## config.mk

```make
export PLATFORM = ihp-sg13g2
export DESIGN_NAME = reg_alu_xfer
export DESIGN_NICKNAME = d
export VERILOG_FILES = /design/src/rtl/reg_alu_xfer_pkg.sv /design/src/rtl/alu_core.sv /design/src/rtl/reg_alu_xfer.sv
export SDC_FILE = /design/constraint.sdc
export NUM_CORES = 1
export LEC_CHECK = 0
export BUFFER_PORTS_ARGS = -buffer_cell sg13g2_buf_1
export CORE_MARGIN = 20
export CORE_UTILIZATION = 50
export CTS_CLUSTER_SIZE = 6
export DETAILED_ROUTE_END_ITERATION = 10
export PLACE_DENSITY = 0.82
export SLEW_MARGIN = 20
export SYNTH_ARGS = -nofsm -noshare
export SYNTH_HDL_FRONTEND = slang
export SYNTH_SLANG_ARGS = --single-unit
```

## constraint.sdc

```tcl
create_clock -name clk -period 1.3 [get_ports clk]
set_input_delay 0.26 -clock clk [delete_from_list [all_inputs] [get_ports clk]]
set_output_delay 0.26 -clock clk [all_outputs]
set_load 0.01 [all_outputs]
```

## src/rtl/reg_alu_xfer_pkg.sv

```systemverilog
// Shared encodings for reg_alu_xfer: ALU operation codes and mode select values.
package reg_alu_xfer_pkg;

    typedef enum logic [2:0] {
        AluAdd   = 3'b000,
        AluSub   = 3'b001,
        AluAnd   = 3'b010,
        AluOr    = 3'b011,
        AluXor   = 3'b100,
        AluShl   = 3'b101,
        AluShr   = 3'b110,
        AluPassB = 3'b111
    } alu_op_e;

    localparam logic ModeAlu  = 1'b0;
    localparam logic ModeXfer = 1'b1;

endpackage

```

## src/rtl/alu_core.sv

```systemverilog
// Combinational ALU for reg_alu_xfer; carry is carry-out, borrow, or the shifted-out bit.
module alu_core
    import reg_alu_xfer_pkg::*;
#(
    parameter int unsigned WIDTH = 4
) (
    input  logic [WIDTH-1:0] a,
    input  logic [WIDTH-1:0] b,
    input  logic [2:0]       op,
    output logic [WIDTH-1:0] result,
    output logic             carry
);

    logic [WIDTH:0] sum;
    logic [WIDTH:0] diff;

    assign sum  = {1'b0, a} + {1'b0, b};
    // Zero-extended subtraction: the top bit is set exactly when a < b.
    assign diff = {1'b0, a} - {1'b0, b};

    always_comb begin
        result = '0;
        carry  = 1'b0;
        case (alu_op_e'(op))
            AluAdd: begin
                result = sum[WIDTH-1:0];
                carry  = sum[WIDTH];
            end
            AluSub: begin
                result = diff[WIDTH-1:0];
                carry  = diff[WIDTH];
            end
            AluAnd:   result = a & b;
            AluOr:    result = a | b;
            AluXor:   result = a ^ b;
            AluShl: begin
                result = {a[WIDTH-2:0], 1'b0};
                carry  = a[WIDTH-1];
            end
            AluShr: begin
                result = {1'b0, a[WIDTH-1:1]};
                carry  = a[0];
            end
            AluPassB: result = b;
            default: begin
                result = '0;
                carry  = 1'b0;
            end
        endcase
    end

endmodule

```

## src/rtl/reg_alu_xfer.sv

```systemverilog
// Button-driven register file with count, ALU and transfer actions.
// Define REG_ALU_XFER_SYNC_EN to put a 2-flop synchroniser in front of edge detection.
module reg_alu_xfer
    import reg_alu_xfer_pkg::*;
#(
    parameter int unsigned WIDTH = 4,
    parameter int unsigned NREG  = 3
) (
    input  logic                       clk,
    input  logic                       rst,
    input  logic [NREG-1:0]            BTN_Y,
    input  logic [NREG-1:0]            dir,
    input  logic [2:0]                 alu_op,
    input  logic [$clog2(NREG+1)-1:0]  src_sel,
    input  logic                       mode,
    output logic [NREG*WIDTH-1:0]      debug_reg,
    output logic [WIDTH-1:0]           debug_res,
    output logic [1:0]                 flags,
    output logic                       upd
);

    localparam int unsigned SelW = $clog2(NREG + 1);
    localparam logic [WIDTH-1:0] One = WIDTH'(1);

    logic [WIDTH-1:0] regs_q [NREG];
    logic [WIDTH-1:0] regs_d [NREG];
    logic [1:0]       flags_q, flags_d;
    logic             upd_q;

    logic [NREG-1:0]  btn;
    logic [NREG-1:0]  btn_prev_q;
    logic [NREG-1:0]  arm_q;
    logic [NREG-1:0]  act;
    logic             fill;

`ifdef REG_ALU_XFER_SYNC_EN
    logic [NREG-1:0] sync1_q, sync2_q;
    logic [1:0]      fill_q;

    always_ff @(posedge clk or posedge rst) begin
        if (rst) begin
            sync1_q <= '0;
            sync2_q <= '0;
            fill_q  <= '0;
        end else begin
            sync1_q <= BTN_Y;
            sync2_q <= sync1_q;
            fill_q  <= {fill_q[0], 1'b1};
        end
    end

    assign btn  = sync2_q;
    // Ignore the synchroniser's reset zeros until real button samples reach its output.
    assign fill = fill_q[1];
`else
    assign btn  = BTN_Y;
    assign fill = 1'b1;
`endif

    // A button is armed only once it has been seen released since reset, so a press
    // held through reset never fires.
    always_ff @(posedge clk or posedge rst) begin
        if (rst) begin
            btn_prev_q <= '0;
            arm_q      <= '0;
        end else begin
            btn_prev_q <= btn;
            arm_q      <= arm_q | (~btn & {NREG{fill}});
        end
    end

    assign act = btn & ~btn_prev_q & arm_q;

    logic [WIDTH-1:0] alu_res;
    logic             alu_carry;

    alu_core #(
        .WIDTH (WIDTH)
    ) u_alu (
        .a      (regs_q[0]),
        .b      (regs_q[1]),
        .op     (alu_op),
        .result (alu_res),
        .carry  (alu_carry)
    );

    logic [WIDTH-1:0] src_val;

    always_comb begin
        src_val = '0;
        for (int j = 0; j < int'(NREG); j++) begin
            if (src_sel == SelW'(j)) begin
                src_val = regs_q[j];
            end
        end
    end

    // All targets read regs_q, so simultaneous actions see pre-update values.
    always_comb begin
        regs_d  = regs_q;
        flags_d = flags_q;
        for (int k = 0; k < int'(NREG); k++) begin
            if (act[k]) begin
                if (mode == ModeXfer) begin
                    regs_d[k] = src_val;
                end else if (k == int'(NREG) - 1) begin
                    regs_d[k] = alu_res;
                    flags_d   = {alu_carry, alu_res == '0};
                end else if (dir[k]) begin
                    regs_d[k] = regs_q[k] - One;
                end else begin
                    regs_d[k] = regs_q[k] + One;
                end
            end
        end
    end

    always_ff @(posedge clk or posedge rst) begin
        if (rst) begin
            regs_q  <= '{default: '0};
            flags_q <= '0;
            upd_q   <= 1'b0;
        end else begin
            regs_q  <= regs_d;
            flags_q <= flags_d;
            upd_q   <= |act;
        end
    end

    for (genvar g = 0; g < int'(NREG); g++) begin : g_debug
        assign debug_reg[g*WIDTH +: WIDTH] = regs_q[g];
    end

    assign debug_res = regs_q[0] + regs_q[1];
    assign flags     = flags_q;
    assign upd       = upd_q;

endmodule
```

==> results of run 1 <==
[logic make-up (layout without fill, tap and decap cells)]
kind of cell,after synthesis,count (layout),synth area share (%)
compound gates,66,66,19.5
buf+inv,31,103,13.8
xor+xnor,13,13,5.56
simple gates,95,95,25.9
mux,9,9,4.87
flops,21,21,30.3
[placed cells by master, fill, tap and decap left out]
master / netlist / final
dfrbpq_2: 0 / 5
xor2_1: 8 / 8
a21o_1: 5 / 5
nand2b_1: 20 / 20
nor2b_1: 6 / 6
mux2_2: 1 / 1
nor4_1: 3 / 3
o21ai_1: 34 / 34
a22oi_1: 7 / 7
and4_1: 1 / 1
mux2_1: 8 / 8
or4_2: 1 / 1
nor2_2: 0 / 1
nand2_1: 12 / 12
inv_1: 8 / 11
xnor2_1: 5 / 5
buf_4: 5 / 7
buf_2: 2 / 9
nor3_1: 6 / 6
a21oi_1: 14 / 14
nand3_1: 6 / 6
nor2_1: 20 / 19
dfrbpq_1: 21 / 16
buf_1: 4 / 72
nand4_1: 1 / 1
or2_2: 2 / 2
a221oi_1: 6 / 6
or3_1: 2 / 2
nand3b_1: 8 / 8
and2_1: 2 / 2
or2_1: 1 / 1
buf_8: 11 / 4
and3_1: 4 / 4
[what timing repair did]
item,CTS,global route
gates resized for setup,3,13
pin swaps,0,7
endpoints found under the hold margin,0,0
endpoints found under the setup margin,3,8
setup buffers,1,7
[routing by layer]
metal	GRT usage (%)	share of wire, %	vias to the layer above
Metal1	-	-	973
Metal2	17.9	56	835
Metal3	9.57	41	37
Metal4	0	3.3	0
Metal5	0	0	-
[worst max-delay path, stage by stage (launching register included)]
cell and delay [ns]:
dfrbpq_2 0.25, buf_1 0.11, xor2_1 0.14, nor2_1 0.06
a221oi_1 0.17, and4_1 0.20, nand3_1 0.10, o21ai_1 0.11
[report_power, final]
group | internal, mW | switching (mW) | total, mW
clock network | 0.149 | 0.145 | 0.293
registers | 1.12 | 0.174 | 1.29
logic | 0.782 | 0.853 | 1.64
total | 2.05 | 1.17 | 3.22
[worst min path at each step]
stage,slack (ns),from,endpoint,cells after the start
after detailed placement,0.28,arm_q[1],arm_q[1],1
after global routing,0.16,BTN_Y[2],btn_prev_q[2],1
final,0.18,BTN_Y[2],btn_prev_q[2],1
after floorplan,0.26,arm_q[2],arm_q[2],1
after CTS,0.17,BTN_Y[2],btn_prev_q[2],1
after global placement,0.27,arm_q[1],arm_q[1],1
[metrics by stage]
stage                     power (mW)  setup WS [ns]
after floorplan                 2.48          0.156
after global placement          2.71        -0.0235
after detailed placement        2.77        -0.0697
after CTS                       3.08        0.00674
after global routing            3.44        -0.0507
final                           3.22         0.0232
[layout make-up]
type / count / area, µm² / area share (%)
Clock buffer: 5 / 72.6 / 1.91
Sequential cell: 21 / 1040 / 27.3
Multi-Input combinational cell: 183 / 1900 / 50.0
Clock inverter: 3 / 16.3 / 0.430
Timing Repair Buffer: 87 / 728 / 19.2
Inverter: 8 / 43.5 / 1.15
==> impl_metrics.py, run 1 <==
metrics = {
    "run_status": {
        "run_status": "completed",
    },
    "floorplan": {
        "start_util_pct": 52.0,
        "fp.dieH_um": 122,
        "ios": 33,
        "die_area_um2": 15000,
        "tap_cells": 0,
        "die_w_um": 122,
        "num_rows": 21,
        "core_um2": 6520,
    },
    "grt": {
        "antenna_found_initial": 0,
        "grt_pass1_vias": 1821,
        "grtUsageTotal_pct": 6.62,
        "grt_pass1_wl_um": 11100,
        "grt_max_degree": 9,
        "overflow": 0,
    },
    "setup_path": {
        "crit_start": "debug_reg[5]",
        "worstRegToRegCells": 7,
        "r2r_slack_ns": 0.02,
        "start_kind": "flop",
        "endpoint_kind": "flop",
        "worstPathMaxFanout": 8,
        "worstReg2RegEnd": "flags[0]",
        "setup.worst_path.end": "flags[0]",
        "crit_required_ns": 1.35,
        "critPathArrivalTime_ns": 1.33,
        "critical_path_class": "reg -> reg",
        "r2r-start": "debug_reg[5]",
    },
    "placement": {
        "dp_hpwl_um": 5530,
        "port_buffers": 31,
        "gp_congestion": 0.497,
        "place_inst": 291,
        "place_area_um2": 3600,
    },
    "routing": {
        "routed_wl_um": 7090,
        "drc_errors": 0,
        "initialDrtViolationCount": 138,
        "vias_per_cell": 6.01,
        "wl_per_cell_um": 23.1,
        "ant_nets": 0,
        "wl_metal3_um": 2920,
        "first_pass_iters": 4,
        "metal4WireLength_um": 232,
        "metal2_length_um": 3940,
        "vias": 1845,
    },
    "power_and_ir_drop": {
        "leakagePower_nw": 185,
        "p_per_area_nw_per_um2": 848,
        "ir_drop_mv": 10.5,
    },
    "final_layout": {
        "layout.cells.non_filler": 307,
        "design_area_um2": 3800,
        "largest_reg_flops": 12,
        "n_antenna_cell": 0,
        "area_growth_pct": 11.9,
        "fin_util_pct": 58.3,
        "drive_gt1_share_pct": 9.77,
        "fin_nets": 320,
        "nFillCells": 382,
    },
    "logic_synthesis": {
        "yosysMostFrequentCell": "o21ai_1",
        "ys_ff_latch": 21,
        "yosys_warnings": 1,
        "syn_avg_cell_area_um2": 14.4,
        "ys.flop_type": "dfrbpq_1",
        "yosysTopAreaCell": "dfrbpq_1",
        "ys_types": 32,
        "yosysTopAreaCellShare_pct": 30.3,
        "syn_area_um2": 3390,
        "synthTopCellsByCount": "o21ai_1, dfrbpq_1, nand2b_1, nor2_1, a21oi_1",
        "synth_nets": 249,
        "syn_inst": 235,
        "ys_seq_area_share_pct": 30.3,
        "synthTopCellsByArea": "dfrbpq_1, o21ai_1, buf_8",
    },
    "sta": {
        "skew_ns": 0.00466,
        "tns_ns": 0,
        "fanout_violations": 0,
        "fmax_mhz": 783,
        "finalMaxSlewViolations": 0,
        "rsz0062_at_grt": "yes",
        "setup_viol": 0,
        "hold_violations": 0,
        "max_slew_margin_pct": 84.0,
        "finalCriticalPeriod_ns": 1.28,
        "holdWs_ns": 0.175,
        "worst_slew_pin_slew_ns": 0.400,
        "post-route-period-util_pct": 98.2,
    },
    "clock_network": {
        "cts_tree": "built",
        "htreeDepth": 2,
        "cts_root_buf": "buf_4",
        "cts.sinks": 21,
        "cts_buffers": 5,
        "clk_pin_slew_ns": 0.04,
        "insertion_delay_ns": 0.19,
        "holdBufCountCts": 0,
        "cts.path.max_buffers": 2,
    },
    "flow_run": {
        "cap_violations": 0,
    },
    "min_path": {
        "hp-class": "in -> reg",
    },
}
No activity file was read; power rests on OpenSTA's default activity.
==> run 2: changes to the inputs <==
--- a/config.mk
+++ b/config.mk
@@ -8,8 +8,10 @@
 export BUFFER_PORTS_ARGS = -buffer_cell sg13g2_buf_1
 export CORE_MARGIN = 20
 export CORE_UTILIZATION = 50
+export CTS_BUF_LIST = sg13g2_buf_16
 export CTS_CLUSTER_SIZE = 6
 export DETAILED_ROUTE_END_ITERATION = 10
+export GPL_TIMING_DRIVEN = 0
 export PLACE_DENSITY = 0.82
 export SLEW_MARGIN = 20
 export SYNTH_ARGS = -nofsm -noshare
==> run 2 against run 1 <==
Effect of this change: the flow now finishes with violations (setup timing); via count is 8.6% higher; final cell count is 1.6% higher; sequential power is 5% lower; largest cell class unchanged.
==> impl_metrics.py, run 2 (same netlist as run 1, synthesis figures left out) <==
metrics = {
    "run_status": {
        "violations": "setup timing",
        "run_status": "finished with violations",
    },
    "sta": {
        "fmax_mhz": 753,
        "worst_slew_pin_slew_ns": 0.228,
        "hold_violations": 0,
        "max_slew_margin_pct": 90.9,
        "rsz0062_at_grt": "yes",
        "tns_ns": -0.0275,
        "skew_ns": 0.00116,
        "finalMaxSlewViolations": 0,
        "setup_ws_ns": -0.0275,
        "finalCriticalPeriod_ns": 1.33,
        "post-route-period-util_pct": 102,
        "fanout_violations": 0,
        "setup_viol": 1,
    },
    "routing": {
        "drc_errors": 0,
        "vias": 2003,
        "vias_per_cell": 6.42,
        "ant_nets": 0,
        "initialDrtViolationCount": 181,
        "routed_wl_um": 8280,
        "wl_per_cell_um": 26.5,
        "first_pass_iters": 4,
    },
    "final_layout": {
        "design_area_um2": 4450,
        "final_cell_mix": "buf_1, o21ai_1, nand2b_1, nor2_1, dfrbpq_1",
        "fin_util_pct": 68.3,
        "nFillCells": 302,
        "n_antenna_cell": 0,
        "drive_gt1_share_pct": 19.2,
        "final_common_cell": "buf_1",
        "area_growth_pct": 31.1,
        "layout.cells.non_filler": 312,
        "largest_reg_flops": 12,
        "fin_nets": 325,
    },
    "clock_network": {
        "insertion_delay_ns": 0.13,
        "cts.sinks": 21,
        "htreeDepth": 2,
        "cts_root_buf": "buf_16",
        "holdBufCountCts": 0,
        "clk_pin_slew_ns": 0.02,
        "cts_tree": "built",
        "cts_buffers": 5,
        "cts.path.max_buffers": 2,
    },
    "grt": {
        "grt_max_degree": 9,
        "grtUsageTotal_pct": 7.20,
        "antenna_found_initial": 0,
        "overflow": 0,
        "grt_pass1_vias": 1882,
        "grt_pass1_wl_um": 12000,
    },
    "setup_path": {
        "setup.worst_path.end": "flags[0]",
        "r2r-start": "debug_reg[1]",
        "crit_start": "alu_op[2]",
        "critPathArrivalTime_ns": 1.33,
        "worstReg2RegEnd": "flags[0]",
        "endpoint_kind": "flop",
        "worstPathMaxFanout": 8,
        "critical_path_class": "in -> reg",
        "worstRegToRegCells": 9,
        "crit_required_ns": 1.30,
        "r2r_slack_ns": -0.02,
        "start_kind": "primary input",
    },
    "floorplan": {
        "start_util_pct": 52.0,
        "ios": 33,
        "die_w_um": 122,
        "tap_cells": 0,
        "die_area_um2": 15000,
        "num_rows": 21,
        "fp.dieH_um": 122,
        "core_um2": 6520,
    },
    "flow_run": {
        "cap_violations": 0,
    },
    "placement": {
        "dp_hpwl_um": 5570,
        "gp_congestion": 0.493,
        "place_inst": 288,
        "place_area_um2": 3780,
        "port_buffers": 29,
    },
    "min_path": {
        "hp-class": "in -> reg",
    },
    "power_and_ir_drop": {
        "ir_drop_mv": 8.20,
        "leakagePower_nw": 172,
        "p_per_area_nw_per_um2": 955,
    },
}
==> run 2: cell types whose count changed in the layout (fill, tap and decap cells not counted), sizes merged <==
cell / delta
buf: +5
==> run 2: per-layer routing <==
metal	wire length [µm]	track usage [%]	up-vias
Metal1	-	-	994
Metal2	4330	19.5	888
Metal3	3190	10.5	121
Metal4	762	0	0
Metal5	0	0	-
==> run 2: repair_timing <==
| item | CTS | global route |
|---|---|---|
| setup buffers | 8 | 10 |
| setup endpoints to repair | 14 | 8 |
| gates resized for setup | 29 | 27 |
| pin swaps | 11 | 17 |
==> run 2: stage by stage <==
stage / hold slack [ns] / worst slack [ns] / total power, mW
floorplan: 0.262 / 0.156 / 2.48
global placement: 0.273 / -0.0717 / 2.88
detailed placement: 0.276 / -0.294 / 2.98
CTS: 0.220 / 0.00703 / 3.96
global route: 0.220 / -0.117 / 4.48
finish: 0.230 / -0.0275 / 4.25
==> run 2: how the worst min path moves through the flow <==
stage                   from             to  slack [ns]  depth (start not counted)
finish              BTN_Y[2]  btn_prev_q[2]        0.23                          1
global route        BTN_Y[2]  btn_prev_q[2]        0.22                          1
CTS                 BTN_Y[2]  btn_prev_q[2]        0.22                          1
detailed placement  arm_q[2]       arm_q[2]        0.28                          1
global placement    arm_q[1]       arm_q[1]        0.27                          1
floorplan           arm_q[2]       arm_q[2]        0.26                          1
==> run 2: cell type report <==
cell class,count,area [µm²],area share [%]
buffer,21,399,8.98
clock inverter,3,16.3,0.367
multi-input combinational,183,1950,43.9
sequential,21,1040,23.3
clock buffer,5,227,5.10
timing repair buffer,71,773,17.4
inverter,8,45.4,1.02
==> run 2: critical path: stages <==
cell and delay, ns:
buf_4 0.06, buf_4 0.09, buf_4 0.09, buf_8 0.08
nand2b_1 0.05, o21ai_1 0.08, a221oi_1 0.15, buf_2 0.12
and4_1 0.17, nand3_1 0.08, o21ai_1 0.10
==> run 2: power breakdown <==
group / internal [mW] / switching, mW / total [mW]
clock network: 0.566 / 0.214 / 0.780
registers: 1.12 / 0.104 / 1.22
logic: 1.19 / 1.05 / 2.25
total: 2.88 / 1.37 / 4.25
